[config.mk]
export PLATFORM = ihp-sg13g2
export DESIGN_NAME = if_fetch_flat
export DESIGN_NICKNAME = d
export VERILOG_FILES = /design/src/rtl/if_fetch_if.sv /design/src/rtl/if_fetch.sv /design/src/flat_wrapper.sv
export SDC_FILE = /design/constraint.sdc
export NUM_CORES = 1
export LEC_CHECK = 0
export BUFFER_PORTS_ARGS = -buffer_cell sg13g2_buf_2
export CAP_MARGIN = 20
export CORE_ASPECT_RATIO = 1.2
export CORE_MARGIN = 25
export CORE_UTILIZATION = 40
export DETAILED_ROUTE_END_ITERATION = 10
export GPL_ROUTABILITY_DRIVEN = 0
export PLACE_DENSITY = 0.65
export SLEW_MARGIN = 20
export SYNTH_ARGS = -nofsm -noshare
export SYNTH_HDL_FRONTEND = slang
export SYNTH_SLANG_ARGS = --single-unit
[constraint.sdc]
create_clock -name clk -period 1.7 [get_ports clk]
set_input_delay 0 -clock clk [delete_from_list [all_inputs] [get_ports clk]]
set_output_delay 0 -clock clk [all_outputs]
set_load 0.05 [all_outputs]
[src/rtl/if_fetch_if.sv]
// rtl/if_fetch_if.sv - fetch-stage bundle: PC/stall/redirect inputs, byte-wide memory port, IF/ID outputs.
interface if_fetch_if;
  logic        ce_i;
  logic [31:0] pc_i;
  logic [5:0]  stall;
  logic        set_pc_i;
  logic        mem_busy_i;
  logic        mem_rvalid_i;
  logic [7:0]  mem_rdata_i;
  logic        if_memreq_o;
  logic [31:0] if_mem_addr_o;
  logic [31:0] if_pc_o;
  logic [31:0] if_inst_o;
  logic        if_valid_o;
  logic        if_stall_req_o;

  modport master (
    input  ce_i, pc_i, stall, set_pc_i, mem_busy_i, mem_rvalid_i, mem_rdata_i,
    output if_memreq_o, if_mem_addr_o, if_pc_o, if_inst_o, if_valid_o, if_stall_req_o
  );

  modport slave (
    output ce_i, pc_i, stall, set_pc_i, mem_busy_i, mem_rvalid_i, mem_rdata_i,
    input  if_memreq_o, if_mem_addr_o, if_pc_o, if_inst_o, if_valid_o, if_stall_req_o
  );
endinterface

[src/rtl/if_fetch.sv]
// rtl/if_fetch.sv - instruction fetch: assembles 4 LE bytes per word, stall/flush aware.
// Optional direct-mapped one-word I-cache enabled by defining IF_ICACHE_EN.
module if_fetch #(
  parameter int ICACHE_LINES = 128
) (
  input  logic         clk,
  input  logic         rst,
  if_fetch_if.master   bus
);

  typedef enum logic [1:0] {S_IDLE, S_FETCH, S_HOLD} state_t;

  state_t      r_state;
  state_t      w_next;
  logic [1:0]  r_cnt;
  logic [23:0] r_buf;
  logic [31:0] r_addr;
  logic [31:0] r_pc;
  logic [31:0] r_inst;
  logic        r_memreq;
  logic        r_valid;
  logic        w_start;
  logic        w_done;
  logic        w_hit;
  logic        w_hit_start;
  logic        w_stall_req;
  logic        w_unused_stall;

  assign w_unused_stall = ^{bus.stall[5:2], bus.stall[0]};

`ifdef IF_ICACHE_EN
  localparam int IDX_W = $clog2(ICACHE_LINES);
  localparam int TAG_W = 30 - IDX_W;

  logic [TAG_W-1:0]        r_tag  [ICACHE_LINES];
  logic [31:0]             r_data [ICACHE_LINES];
  logic [ICACHE_LINES-1:0] r_lvld;
  logic [IDX_W-1:0]        w_idx;
  logic [IDX_W-1:0]        w_widx;
  logic [31:0]             w_hit_data;

  assign w_idx      = bus.pc_i[IDX_W+1:2];
  assign w_widx     = r_addr[IDX_W+1:2];
  assign w_hit      = r_lvld[w_idx] && (r_tag[w_idx] == bus.pc_i[31:IDX_W+2]);
  assign w_hit_data = r_data[w_idx];

  // Tag/data arrays carry no reset; only the valid bits gate their use.
  always_ff @(posedge clk) begin
    if (w_done) begin
      r_tag[w_widx]  <= r_addr[31:IDX_W+2];
      r_data[w_widx] <= {bus.mem_rdata_i, r_buf};
    end
  end

  always_ff @(posedge clk or negedge rst) begin
    if (!rst) begin
      r_lvld <= '0;
    end else if (w_done) begin
      r_lvld[w_widx] <= 1'b1;
    end
  end
`else
  logic [31:0] w_hit_data;
  assign w_hit      = 1'b0;
  assign w_hit_data = 32'h0;
`endif

  always_ff @(posedge clk or negedge rst) begin
    if (!rst) begin
      r_state <= S_IDLE;
    end else begin
      r_state <= w_next;
    end
  end

  always_comb begin
    w_next      = r_state;
    w_start     = 1'b0;
    w_done      = 1'b0;
    w_hit_start = 1'b0;
    w_stall_req = 1'b0;
    case (r_state)
      S_IDLE: begin
        w_stall_req = bus.mem_busy_i && !w_hit;
        if (bus.ce_i && !bus.set_pc_i) begin
          if (w_hit) begin
            w_hit_start = 1'b1;
            w_next      = S_HOLD;
          end else if (!bus.mem_busy_i) begin
            w_start = 1'b1;
            w_next  = S_FETCH;
          end
        end
      end
      S_FETCH: begin
        w_stall_req = 1'b1;
        // A redirect coinciding with the last byte discards the word.
        if (bus.set_pc_i) begin
          w_next = S_IDLE;
        end else if (bus.mem_rvalid_i && (r_cnt == 2'd3)) begin
          w_done = 1'b1;
          w_next = S_HOLD;
        end
      end
      S_HOLD: begin
        w_stall_req = 1'b1;
        if (bus.set_pc_i || !bus.stall[1]) begin
          w_next = S_IDLE;
        end
      end
      default: w_next = S_IDLE;
    endcase
  end

  always_ff @(posedge clk or negedge rst) begin
    if (!rst) begin
      r_cnt    <= 2'd0;
      r_buf    <= 24'h0;
      r_addr   <= 32'h0;
      r_pc     <= 32'h0;
      r_inst   <= 32'h0;
      r_memreq <= 1'b0;
      r_valid  <= 1'b0;
    end else if (bus.set_pc_i) begin
      r_cnt    <= 2'd0;
      r_memreq <= 1'b0;
      r_valid  <= 1'b0;
    end else begin
      if (w_start) begin
        r_addr   <= bus.pc_i;
        r_memreq <= 1'b1;
        r_cnt    <= 2'd0;
      end
      if (w_hit_start) begin
        r_inst  <= w_hit_data;
        r_pc    <= bus.pc_i;
        r_valid <= 1'b1;
      end
      if ((r_state == S_FETCH) && bus.mem_rvalid_i) begin
        case (r_cnt)
          2'd0:    r_buf[7:0]   <= bus.mem_rdata_i;
          2'd1:    r_buf[15:8]  <= bus.mem_rdata_i;
          2'd2:    r_buf[23:16] <= bus.mem_rdata_i;
          default: r_buf        <= r_buf;
        endcase
        r_cnt <= r_cnt + 2'd1;
      end
      if (w_done) begin
        r_inst   <= {bus.mem_rdata_i, r_buf};
        r_pc     <= r_addr;
        r_valid  <= 1'b1;
        r_memreq <= 1'b0;
      end
      if ((r_state == S_HOLD) && !bus.stall[1]) begin
        r_valid <= 1'b0;
      end
    end
  end

  assign bus.if_memreq_o    = r_memreq;
  assign bus.if_mem_addr_o  = r_addr;
  assign bus.if_pc_o        = r_pc;
  assign bus.if_inst_o      = r_inst;
  assign bus.if_valid_o     = r_valid;
  assign bus.if_stall_req_o = w_stall_req;

endmodule

[src/flat_wrapper.sv]
// flat-port wrapper written by rule: the top's interface ports become plain ports
module if_fetch_flat 
#(
  parameter int ICACHE_LINES = 128
)
  (clk, rst, bus_ce_i, bus_pc_i, bus_stall, bus_set_pc_i, bus_mem_busy_i, bus_mem_rvalid_i, bus_mem_rdata_i, bus_if_memreq_o, bus_if_mem_addr_o, bus_if_pc_o, bus_if_inst_o, bus_if_valid_o, bus_if_stall_req_o);
  if_fetch_if bus_i ();
  input  logic clk;
  input  logic rst;
  input wire logic [$bits(bus_i.ce_i)-1:0] bus_ce_i;
  input wire logic [$bits(bus_i.pc_i)-1:0] bus_pc_i;
  input wire logic [$bits(bus_i.stall)-1:0] bus_stall;
  input wire logic [$bits(bus_i.set_pc_i)-1:0] bus_set_pc_i;
  input wire logic [$bits(bus_i.mem_busy_i)-1:0] bus_mem_busy_i;
  input wire logic [$bits(bus_i.mem_rvalid_i)-1:0] bus_mem_rvalid_i;
  input wire logic [$bits(bus_i.mem_rdata_i)-1:0] bus_mem_rdata_i;
  output wire logic [$bits(bus_i.if_memreq_o)-1:0] bus_if_memreq_o;
  output wire logic [$bits(bus_i.if_mem_addr_o)-1:0] bus_if_mem_addr_o;
  output wire logic [$bits(bus_i.if_pc_o)-1:0] bus_if_pc_o;
  output wire logic [$bits(bus_i.if_inst_o)-1:0] bus_if_inst_o;
  output wire logic [$bits(bus_i.if_valid_o)-1:0] bus_if_valid_o;
  output wire logic [$bits(bus_i.if_stall_req_o)-1:0] bus_if_stall_req_o;
  assign bus_i.ce_i = bus_ce_i;
  assign bus_i.pc_i = bus_pc_i;
  assign bus_i.stall = bus_stall;
  assign bus_i.set_pc_i = bus_set_pc_i;
  assign bus_i.mem_busy_i = bus_mem_busy_i;
  assign bus_i.mem_rvalid_i = bus_mem_rvalid_i;
  assign bus_i.mem_rdata_i = bus_mem_rdata_i;
  assign bus_if_memreq_o = bus_i.if_memreq_o;
  assign bus_if_mem_addr_o = bus_i.if_mem_addr_o;
  assign bus_if_pc_o = bus_i.if_pc_o;
  assign bus_if_inst_o = bus_i.if_inst_o;
  assign bus_if_valid_o = bus_i.if_valid_o;
  assign bus_if_stall_req_o = bus_i.if_stall_req_o;
  if_fetch #(.ICACHE_LINES(ICACHE_LINES)) u_core (.clk(clk), .rst(rst), .bus(bus_i));
endmodule
---- Word-level counts from Yosys, hierarchy flattened ----
Cells that the tools add are included.
storage, ports and cells
  register bits ........................... 126
  input port bits ......................... 52
  output and inout bits ................... 99
  word-level logic and storage cells ...... 64
cells by class
  add/sub/neg operators ................... 1
  equality and inequality tests ........... 9
  mux-type cells .......................... 24
  bitwise operators ....................... 1
  reduce and logical (&&, ||, !) cells .... 19
operators with widths
  kind                                                   number
  2-to-1 mux 32 bit                                      2
  2-to-1 mux 2 bit                                       8
  2-to-1 mux 1 bit                                       12
  AND reduction 3 bit                                    3
  nonzero test 3 bit                                     3
  == test 2 bit, second input constant                   3
  one-hot mux 2 bit (3 select lines)                     1
  == test 2 x 1 -> 1 bit, second input constant          2
  logical AND 1 bit                                      4
  logical NOT 2 bit                                      2
  inequality test 2 x 1 -> 1 bit, second input constant  2
  AND reduction 2 bit                                    2
  AND reduction 4 bit                                    1
  inequality test 3 x 2 -> 1 bit, second input constant  1
  adder 2 x 1 -> 2 bit, second input constant            1
  logical NOT 1 bit                                      2
  inequality test 2 bit, second input constant           1
  one-hot mux 1 bit (2 select lines)                     1
  OR reduction 2 bit                                     1
  logical OR 1 bit                                       1
  NOT 1 bit                                              1

---- Logic depth before layout (Yosys ltp) ----
Gate-level depths: netlist of the first run.
  depth in word-level cells ............... 8
  mapped depth ............................ 6
  gate-level depth less buffers ........... 3

---- Least setup slack after synthesis of the first run ----
No wires, ideal clock.
  path type ............................... register to register
  from .................................... reg u_core.r_state[1]
  to ...................................... reg u_core.r_buf[0]
  setup time .............................. 122 ps
  arrival ................................. 941 ps
  data required time ...................... 1,578 ps
  setup slack ............................. 637 ps
  stages on the path, launching flop included .. 5
  buffers on the path ..................... 1
  clock period less this slack ............ 1,063 ps
  path through ............................ dfrbpq_1 nand3b_1 buf_4 nor4_2 mux2_1
between the ends
  longest elaborated chain between the ends .. 3
ends and longest elaborated chain
  element                        RTL line         RTL
  start: declaration             if_fetch.sv:13   state_t r_state;
  start signal: assignment       if_fetch.sv:72   r_state <= w_next;
  == test 2 x 1 -> 1 bit         if_fetch.sv:139  if ((r_state == S_FETCH) && bus.mem_rvalid_i) begin
  logical AND 1 bit              if_fetch.sv:139
  AND reduction 3 bit (no line)  n/a
  end signal: assignment         if_fetch.sv:141  2'd0: r_buf[7:0] <= bus.mem_rdata_i;
  end signal: assignment         if_fetch.sv:144  default: r_buf <= r_buf;
  end: declaration               if_fetch.sv:16   logic [23:0] r_buf;
No other way between the ends.
A chain may end at the register's enable or synchronous reset.

---- Worst setup path after layout of the first run ----
  from .................................... reg u_core.r_state[1]
  to ...................................... reg u_core.r_cnt[1]
between the ends
  longest elaborated chain between the ends .. 4
  elaborated cells between the ends (all ways) .. 7
  classes of those cells .................. 1 x eq/ne; 3 x mux; 3 x reduce/logical
ends and longest elaborated chain
  element                 RTL line         RTL
  == test 2 x 1 -> 1 bit  if_fetch.sv:139
  logical AND 1 bit       if_fetch.sv:139
  2-to-1 mux 2 bit        if_fetch.sv:139
  2-to-1 mux 2 bit        if_fetch.sv:124  end else if (bus.set_pc_i) begin
  end signal: assignment  if_fetch.sv:146  r_cnt <= r_cnt + 2'd1;
  end: declaration        if_fetch.sv:15   logic [1:0] r_cnt;
Several ways; a longest one is shown, not always the timed one.

==> out/results.ini, run 1 <==
[layout]
drive_gt1_frac = 0.3662
utilization = 0.5893
diodes = 0
final_cell_area_sq_um = 12660
multi_input_area_sq_um = 2535
final_common_cell = buf_2
layout.area.seq_sq_um = 6173
fillers = 1020
synthToLayoutAreaGrowth_pct = 42.33
final_nets = 620
layout_common_cells = buf_2 (150), dfrbpq_1 (126), mux2_1 (120), dlygate4sd3_1 (48), buf_1 (35)
stdcell_count = 568

[floorplan]
die_area_sq_um = 39720
tap_cells = 0
rows = 42
start_util = 0.4140
core_sq_um = 21490
ios = 151
die_y_um = 213.4
die_x_um = 186.2

[worst_hold_path]
hold_path_class = input pin to flop
whs_endpoint = u_core.bus.if_mem_addr_o[26]$_DFFE_PN0P_
hold_depth = 3
worstHoldStart = bus_pc_i[26]

[grt]
grt_max_degree = 17
antenna_found_initial = 0
gr-total-overflow = 0
track_usage = 0.06227
first_global_vias = 3526
grt_pass1_wl_um = 26680

[clocking]
cts_tree = built
postCtsSetupBuffers = 0
root_buffer = buf_8
cts_sinks = 126
clock_latency_ps = 370
cts_buffer_depth = 3
holdBufCountCts = 48
cts_resized = 0
clkTransAtPathRegs_ps = 20
htreeDepth = 5
cts-buffers-inserted = 49

[worst_setup_path]
r2r_start = u_core.r_state[1]$_DFFE_PN0P_
cp_max_fo = 7
max_stage_delay_ps = 410
start_kind = flop
crit_chain = nand3b_1, buf_1, or2_2, a221oi_1, dlygate4sd3_1
crit_arrival_ps = 1610
end_kind = flop
worst-r2r-cell-count = 5
timing.rr.end = u_core.r_cnt[1]$_DFFE_PN0P_
crit_path_top_delay_cell = dlygate4sd3_1
critPathKind = flop to flop
rrSetupSlack_ps = 350
cp.required_ps = 1950

[logic_synthesis]
yosysSeqAreaShare = 0.6937
yosys_warnings = 1
synth_compound_area_frac = 0.01040
syn_inst = 295
syn-num-nets = 347
synth-simple-area-share = 0.02977
synth_comb_area_leader = multiplexers
synth_area_sq_um = 8898
synth_area_leaders = dfrbpq_1 (69%), mux2_1 (24%), buf_4 (1.1%)
synthXorXnorAreaFrac = 0
avgSynthCellArea_sq_um = 30.16
synth.distinct_cells = 22
synth.ff_latch_count = 126
yosysTopAreaCellShare = 0.6937
synthMuxAreaShare = 0.2447
synth_top_cell_by_area = dfrbpq_1

[routing]
wl_metal3_um = 8095
vias_per_cell = 5.511
drc = 0
drtIter0Drc = 98
first_pass_iters = 4
drt-total-wl_um = 18010
antenna_left = 0
wirelength_metal2_um = 9725
num_vias = 3130
dr_wl_metal4_um = 186
wl_per_cell_um = 31.70

[timing]
tightest_slew_ps = 273.7
fin_crit_ps = 1355
drv_fanout = 1
max_freq_ghz = 0.7380
hold_viol_final = 0
setup_viol = 0
final.period_utilization = 0.7970
tns_ps = 0
clock_skew_ps = 18.86
rsz0062_at_grt = no
slew_violations = 0
setup_ws_ps = 345.0
slew_headroom = 0.8909

[place]
placed_cell_area_sq_um = 10370
dp_cells = 469
io_buffers = 145
hpwl_um = 13530
place_ws_ps = 439.0

[pwr]
p_leak_nw = 675.3
comb_power_share = 0.085
switchingPower_mw = 1.646
p_per_area_nw_per_um2 = 718.3
ir_drop_mv = 9.376
power.share.clock = 0.424
p_seq_frac = 0.490
p_sw_frac = 0.1810
p_int_mw = 7.450

[flow_run]
drv_cap = 0

[outcome]
failed_checks = fanout limit
status = complete, but fails checks

-- power by group through the flow --
| stage | Combinational, mW | Clock [mW] | Sequential, mW |
|---|---|---|---|
| 5_1_grt | 0.819 | 4.09 | 4.49 |
| 2_1_floorplan | 0.168 | 0 | 4.75 |
| 6_report | 0.774 | 3.86 | 4.46 |
| 3_5_place_dp | 0.713 | 0 | 4.49 |
| 4_1_cts | 0.781 | 3.92 | 4.47 |
| 3_3_place_gp | 0.706 | 0 | 4.48 |
-- cell families (layout without fill, tap and decap cells) --
logic type / Yosys count / after routing
DFF: 126 / 126
muxes: 120 / 120
and+or+nand+nor: 23 / 23
buffers and inverters: 17 / 290
AOI/OAI and AO/OA: 9 / 9
-- synth_stat cells (all sizes together) --
library cell,count
or2,2
nand2,3
o21ai,4
or3,2
nand3,3
nand3b,1
nand2b,3
dfrbpq,126
buf,12
nor2b,2
nor3,3
mux2,120
a21oi,3
nor4,2
inv,5
nor2,2
a221oi,2
-- through the flow --
stage / hold WS, ps / total power, mW
global route: 137.1 / 9.395
global placement: 188.6 / 5.191
detailed placement: 189.5 / 5.207
finish: 189.1 / 9.097
floorplan: 97.01 / 4.916
CTS: 172.1 / 9.165
-- how the worst max path moves through the flow --
stage / startpoint / depth (start not counted) / end
2_1_floorplan: u_core.r_state[1]$_DFFE_PN0P_ / 4 / u_core.r_buf[0]$_DFFE_PN0P_
3_3_place_gp: u_core.r_cnt[1]$_DFFE_PN0P_ / 5 / u_core.bus.if_pc_o[10]$_DFFE_PN0P_
3_5_place_dp: u_core.r_state[1]$_DFFE_PN0P_ / 5 / u_core.r_buf[8]$_DFFE_PN0P_
4_1_cts: u_core.r_state[1]$_DFFE_PN0P_ / 5 / u_core.r_cnt[1]$_DFFE_PN0P_
5_1_grt: u_core.r_cnt[1]$_DFFE_PN0P_ / 5 / u_core.bus.if_pc_o[10]$_DFFE_PN0P_
6_report: u_core.r_state[1]$_DFFE_PN0P_ / 5 / u_core.r_cnt[1]$_DFFE_PN0P_
-- area by class of cell --
type | count | share of cell area
Multi-Input combinational cell | 152 | 0.2001
Clock inverter | 2 | 0.0008596
Clock buffer | 49 | 0.1188
Timing Repair Buffer | 234 | 0.1905
Sequential cell | 126 | 0.4874
Inverter | 5 | 0.002292
-- sequential cells by signal, indices dropped and copies added, names as in the netlist --
name	count
u_core.bus.if_inst_o	32
u_core.bus.if_mem_addr_o	32
u_core.bus.if_memreq_o	1
u_core.bus.if_pc_o	32
u_core.bus.if_valid_o	1
u_core.r_buf	24
u_core.r_cnt	2
u_core.r_state	2
-- layer usage --
metal	part of all wire	vias to the layer above	GRT usage
Metal1	-	1713	-
Metal2	0.54	1404	0.1547
Metal3	0.45	13	0.09972
Metal4	0.010	0	0
Metal5	0	-	0
-- critical path, delay by kind of cell, from the launching register on --
kind,cells,cell delay [ps]
buffers and inverters,2,580
AND/OR/NAND/NOR,2,300
flip-flops,1,210
AO/OA/AOI/OAI,1,160
Note: power is estimated with default switching activity, not from simulation.
==> run 2: changes to the inputs <==
Settings changed: ABC_AREA set to 1, PLACE_DENSITY 0.65 to unset.
Clock period 1.7 ns to 1.4 ns, I/O delays scaled along.
==> run 2 against run 1 <==
Compared with the run above: highest routed layer unchanged; the flow still finishes with violations (fanout limit); register-to-register slack got worse by 190 ps; cell area rose by 3.1%; routed wire length rose by 14%; count of clock-buffer cells in the layout did not move.
==> out/results.ini, run 2 <==
[routing]
wl_per_cell_um = 25.76  ; -19%
drt-total-wl_um = 20610  ; +14%
drc = 0  ; unchanged
dr_wl_metal4_um = 241  ; +30%
antenna_left = 0  ; unchanged
wl_metal3_um = 9631  ; +19%
vias_per_cell = 5.300  ; -3.8%
first_pass_iters = 4  ; unchanged
wirelength_metal2_um = 10730  ; +10%
drtIter0Drc = 161  ; +64%
num_vias = 4240  ; +35%

[layout]
final_common_cell = buf_2
synthToLayoutAreaGrowth_pct = 37.53
multi_input_area_sq_um = 2351  ; -7.2%
drive_gt1_frac = 0.2525  ; -0.1137
final_cell_area_sq_um = 13060  ; +3.1%
fillers = 1249  ; +22%
layout_common_cells = buf_2 (149), dfrbpq_1 (126), nand2_1 (111), o21ai_1 (75), inv_1 (74)
final_nets = 852  ; +37%
layout.area.seq_sq_um = 6173  ; unchanged
diodes = 0  ; unchanged

[worst_setup_path]
worst-r2r-cell-count = 6  ; +1
cp_max_fo = 5  ; -2
timing.rr.end = u_core.r_buf[20]$_DFFE_PN0P_
crit_arrival_ps = 1480  ; -130 ps
rrSetupSlack_ps = 160  ; -190 ps
end_kind = flop
start_kind = flop
cp.required_ps = 1640  ; -310 ps
r2r_start = u_core.r_state[1]$_DFFE_PN0P_
critPathKind = flop to flop

[place]
hpwl_um = 15710  ; +16%
placed_cell_area_sq_um = 10780  ; +4.0%
io_buffers = 145  ; unchanged

[flow_run]
drv_cap = 0  ; unchanged

[timing]
max_freq_ghz = 0.8046  ; +9.0%
setup_viol = 0  ; unchanged
tightest_slew_ps = 241.0  ; -32.67 ps
slew_violations = 0  ; unchanged
slew_headroom = 0.9039  ; +0.01303
rsz0062_at_grt = no
hold_viol_final = 0  ; unchanged
final.period_utilization = 0.8878  ; +0.09072
clock_skew_ps = 4.656  ; -14.21 ps
drv_fanout = 1  ; unchanged
tns_ps = 0  ; unchanged
fin_crit_ps = 1243  ; -112.1 ps

[clocking]
cts-buffers-inserted = 49  ; unchanged
cts_buffer_depth = 3  ; unchanged
root_buffer = buf_8
clock_latency_ps = 360  ; about the same
postCtsSetupBuffers = 0  ; unchanged
cts_tree = built
htreeDepth = 5  ; unchanged
clkTransAtPathRegs_ps = 20  ; about the same
cts_sinks = 126  ; unchanged

[logic_synthesis]
yosysTopAreaCellShare = 0.6501  ; -0.04361
syn_inst = 514  ; +74%
synth_most_common_cell = dfrbpq_1
synth-main-ff-cell = dfrbpq_1
synth_common_cells = dfrbpq_1 (126), nand2_1 (111), o21ai_1 (75)
syn-num-nets = 566  ; +63%
yosysSeqAreaShare = 0.6501  ; -0.04361
synth.distinct_cells = 18  ; -18%
avgSynthCellArea_sq_um = 18.47  ; -39%
synth.ff_latch_count = 126  ; unchanged
synth_area_sq_um = 9495  ; +6.7%
synth_top_cell_by_area = dfrbpq_1
synth_area_leaders = dfrbpq_1 (65%), nand2_1 (8.5%), o21ai_1 (7.2%)
yosys_warnings = 1  ; unchanged

[floorplan]
tap_cells = 0  ; unchanged
core_sq_um = 23310  ; +8.5%
start_util = 0.4073  ; -0.006749
rows = 44  ; +4.8%
die_area_sq_um = 41710  ; +5.0%
ios = 151  ; unchanged
die_x_um = 190.6  ; +2.4%
die_y_um = 218.8  ; +2.5%

[grt]
track_usage = 0.06723  ; +0.004953
first_global_vias = 4469  ; +27%
grt_pass1_wl_um = 31540  ; +18%
grt_max_degree = 17  ; unchanged
antenna_found_initial = 0  ; unchanged
gr-total-overflow = 0  ; unchanged

[worst_hold_path]
worstHoldStart = bus_mem_busy_i
hold_depth = 5  ; +2
whs_endpoint = u_core.bus.if_mem_addr_o[16]$_DFFE_PN0P_
hold_path_class = input pin to flop

[pwr]
ir_drop_mv = 11.71  ; +25%
p_leak_nw = 746.0  ; +10%
p_sw_frac = 0.1851  ; +0.004089
switchingPower_mw = 2.018  ; +23%
p_seq_frac = 0.486  ; -0.004
p_per_area_nw_per_um2 = 834.9  ; +16%
p_int_mw = 8.884  ; +19%
comb_power_share = 0.084  ; about the same
power.share.clock = 0.430  ; +0.006

[outcome]
failed_checks = fanout limit
status = complete, but fails checks

[run 2: cell types whose count changed after synthesis, moves of 31 or more]
cell     change
mux2_1     -120
nand2_1    +108
o21ai_1     +71
inv_1       +68
nor2_1      +33
a21oi_1     +31
[run 2: cell type report]
class / instances / area share
repair buffers: 264 / 0.2006
inverters: 73 / 0.03057
clock buffers: 49 / 0.1152
flip-flops and latches: 126 / 0.4727
clock inverters: 2 / 0.0008337
multi-input cells: 286 / 0.1801
[run 2: worst max path at each step]
stage          cells after the start                           from                              endpoint  slack, ps
2_1_floorplan                      8  u_core.r_state[0]$_DFFE_PN0P_     u_core.bus.if_pc_o[0]$_DFFE_PN0P_        510
3_3_place_gp                       7  u_core.r_state[0]$_DFFE_PN0P_  u_core.bus.if_inst_o[21]$_DFFE_PN0P_        260
3_5_place_dp                       7  u_core.r_state[0]$_DFFE_PN0P_  u_core.bus.if_inst_o[19]$_DFFE_PN0P_        210
4_1_cts                            6  u_core.r_state[1]$_DFFE_PN0P_          u_core.r_buf[20]$_DFFE_PN0P_        170
5_1_grt                            6  u_core.r_state[1]$_DFFE_PN0P_          u_core.r_buf[20]$_DFFE_PN0P_         50
6_report                           6  u_core.r_state[1]$_DFFE_PN0P_          u_core.r_buf[20]$_DFFE_PN0P_        160
[run 2: power groups by stage]
stage	combinational, mW	clock (mW)	sequential, mW
global route	0.987	4.93	5.32
CTS	0.917	4.75	5.30
finish	0.912	4.69	5.30
global placement	0.825	0	5.32
detailed placement	0.835	0	5.33
floorplan	0.202	0	5.61
[run 2: metrics by stage]
stage	hold WS, ps	setup WS, ps	power (mW)	cells	utilization
floorplan	97.01	506.5	5.814	514	-
global placement	176.5	255.4	6.148	702	0.4623
detailed placement	179.2	212.9	6.169	702	0.4623
CTS	107.7	167.8	10.96	800	0.5602
global route	132.8	53.69	11.24	800	0.5602
finish	99.67	157.1	10.90	800	0.5602
[run 2: critical path, cell delays in order (launching register included)]
cell	delay (ps)
dfrbpq_1	210
inv_1	60
nand3_1	90
nor3_2	140
dlygate4sd3_1	450
nand3_1	120
nand2_1	70
[run 2: logic make-up (layout without fill, tap and decap cells)]
group                  count (synthesis)  after routing  share of synthesized area
and+or+nand+nor                      177            177                     0.1435
DFF                                  126            126                     0.6501
AOI/OAI and AO/OA                    109            109                     0.1041
buffers and inverters                102            388                     0.1022
[run 2: timing repair]
| item | in CTS | in global routing |
|---|---|---|
| hold buffers | 47 | 0 |
| endpoints found under the setup margin | 0 | 0 |
| resized for setup | 0 | 0 |
| endpoints found under the hold margin | 72 | 0 |
[run 2: routing by layer]
layer	vias to the layer above	GRT usage	part of all wire
Metal1	2310	-	-
Metal2	1885	0.1619	0.52
Metal3	45	0.1120	0.47
Metal4	0	0	0.012
Metal5	-	0	0
==> run 3: changes to the inputs <==
Settings changed: MAX_ROUTING_LAYER set to Metal4, SKIP_LAST_GASP set to 1.
==> run 3 against run 2 <==
Compared with the run above: the flow still finishes with violations (fanout limit); highest routed layer unchanged; power is essentially flat; largest power group unchanged; global-route usage grew 2.6 points; count of clock-buffer cells in the layout is the same; non-clock buffer count is the same; largest cell class unchanged; sequential cell count is the same; die area is the same.
==> out/results.ini, run 3 (synthesis results as in run 2) <==
[flow_run]
drv_cap = 0  ; unchanged

[routing]
num_vias = 4232  ; -0.19%
wl_per_cell_um = 25.84  ; +0.34%
vias_per_cell = 5.290  ; -0.19%
drtIter0Drc = 168  ; +4.3%
drt-total-wl_um = 20680  ; +0.34%
drc = 0  ; unchanged
antenna_left = 0  ; unchanged
first_pass_iters = 4  ; unchanged

[floorplan]
die_x_um = 190.6  ; unchanged
die_area_sq_um = 41710  ; unchanged
ios = 151  ; unchanged
die_y_um = 218.8  ; unchanged
start_util = 0.4073  ; unchanged
tap_cells = 0  ; unchanged
core_sq_um = 23310  ; unchanged
rows = 44  ; unchanged

[timing]
holdWs_ps = 103.1  ; +3.465 ps
setup_viol = 0  ; unchanged
tns_ps = 0  ; unchanged
clock_skew_ps = 4.798  ; +0.1426 ps
setup_ws_ps = 151.5  ; -5.654 ps
final.period_utilization = 0.8918  ; +0.004039
slew_headroom = 0.9010  ; -0.002881
max_freq_ghz = 0.8009  ; -0.45%
drv_fanout = 1  ; unchanged
rsz0062_at_grt = no
tightest_slew_ps = 248.2  ; +7.225 ps
slew_violations = 0  ; unchanged
hold_viol_final = 0  ; unchanged
fin_crit_ps = 1249  ; +5.654 ps

[pwr]
comb_power_share = 0.084  ; about the same
ir_drop_mv = 11.72  ; about the same
switchingPower_mw = 2.017  ; about the same
p_int_mw = 8.884  ; about the same
p_sw_frac = 0.1850  ; about the same
power.share.clock = 0.430  ; about the same
p_seq_frac = 0.486  ; about the same
p_per_area_nw_per_um2 = 834.8  ; about the same
p_leak_nw = 746.0  ; unchanged

[worst_hold_path]
hold_path_class = input pin to flop

[layout]
diodes = 0  ; unchanged
final_common_cell = buf_2
layout_common_cells = buf_2 (149), dfrbpq_1 (126), nand2_1 (111), o21ai_1 (75), inv_1 (74)
final_nets = 852  ; unchanged
drive_gt1_frac = 0.2525  ; unchanged
synthToLayoutAreaGrowth_pct = 37.53  ; unchanged
fillers = 1249  ; unchanged

[clocking]
clkTransAtPathRegs_ps = 20  ; about the same
cts_buffer_depth = 3  ; unchanged
cts-buffers-inserted = 49  ; unchanged
htreeDepth = 5  ; unchanged
postCtsSetupBuffers = 0  ; unchanged
clock_latency_ps = 360  ; about the same
cts_resized = 0  ; unchanged
root_buffer = buf_8
cts_tree = built
cts_sinks = 126  ; unchanged

[grt]
gr-total-overflow = 0  ; unchanged
track_usage = 0.09309  ; +0.02586
grt_use_metal2 = 0.1613  ; -0.0006386
grt_pass1_wl_um = 31650  ; +0.34%
grt_max_degree = 17  ; unchanged
metal3_usage = 0.1125  ; +0.0004983
top_usage_layer = Metal2
antenna_found_initial = 0  ; unchanged
grtUsagemetal4 = 0  ; unchanged
first_global_vias = 4490  ; +0.47%

[worst_setup_path]
critPathKind = flop to flop
cp.required_ps = 1640  ; about the same
crit_arrival_ps = 1490  ; about the same
cp_max_fo = 5  ; unchanged
start_kind = flop
end_kind = flop

[place]
hpwl_um = 15710  ; unchanged
io_buffers = 145  ; unchanged
place_ws_ps = 212.9  ; unchanged

[outcome]
status = complete, but fails checks
failed_checks = fanout limit

run 3: final timing paths:
check	from	end	slack [ps]	cells after the start
worst min-delay path	bus_mem_busy_i	u_core.bus.if_mem_addr_o[16]$_DFFE_PN0P_	100	5
min in group asynchronous	rst	u_core.bus.if_pc_o[16]$_DFFE_PN0P_	370	3
worst min register to register	u_core.bus.if_memreq_o$_DFFE_PN0P_	u_core.bus.if_memreq_o$_DFFE_PN0P_	280	2
worst max register to register	u_core.r_state[1]$_DFFE_PN0P_	u_core.r_buf[20]$_DFFE_PN0P_	150	6
max in group asynchronous	rst	u_core.bus.if_inst_o[10]$_DFFE_PN0P_	600	4
worst max-delay path	u_core.r_state[1]$_DFFE_PN0P_	u_core.r_buf[20]$_DFFE_PN0P_	150	6
run 3: power groups by stage:
stage	Sequential (mW)	Clock (mW)	Combinational [mW]
after floorplan	5.61	0	0.202
after global placement	5.32	0	0.825
after detailed placement	5.33	0	0.835
after CTS	5.30	4.75	0.917
after global routing	5.32	4.93	0.987
final	5.30	4.69	0.912
run 3: stage by stage:
step	util	power [mW]	instances	cell area (sq um)
floorplan	-	5.814	514	9495
global placement	0.4623	6.148	702	10780
detailed placement	0.4623	6.169	702	10780
CTS	0.5602	10.96	800	13060
global route	0.5602	11.23	800	13060
finish	0.5602	10.90	800	13060
run 3: worst max-delay path, stage by stage, from the launching register on:
cell and delay (ps):
dfrbpq_1 210, inv_1 60, nand3_1 90, nor3_2 140, dlygate4sd3_1 450, nand3_1 120
nand2_1 60
run 3: layout make-up:
cell class                      instances  area, sq um  share of cell area
Timing Repair Buffer                  264         2620              0.2006
Multi-Input combinational cell        286         2351              0.1801
Clock buffer                           49         1504              0.1152
Clock inverter                          2        10.89           0.0008337
Inverter                               73        399.2             0.03057
Sequential cell                       126         6173              0.4727
run 3: per-layer routing:
layer	wire length [um]	share of wire	vias to the layer above
Metal5	0	0	-
Metal4	195	0.0094	0
Metal3	9651	0.47	35
Metal2	10830	0.52	1892
Metal1	-	-	2305
run 3: timing repair:
action,4_1_cts,5_1_grt
setup endpoints to repair,0,0
hold buffers,47,0
endpoints found under the hold margin,72,0
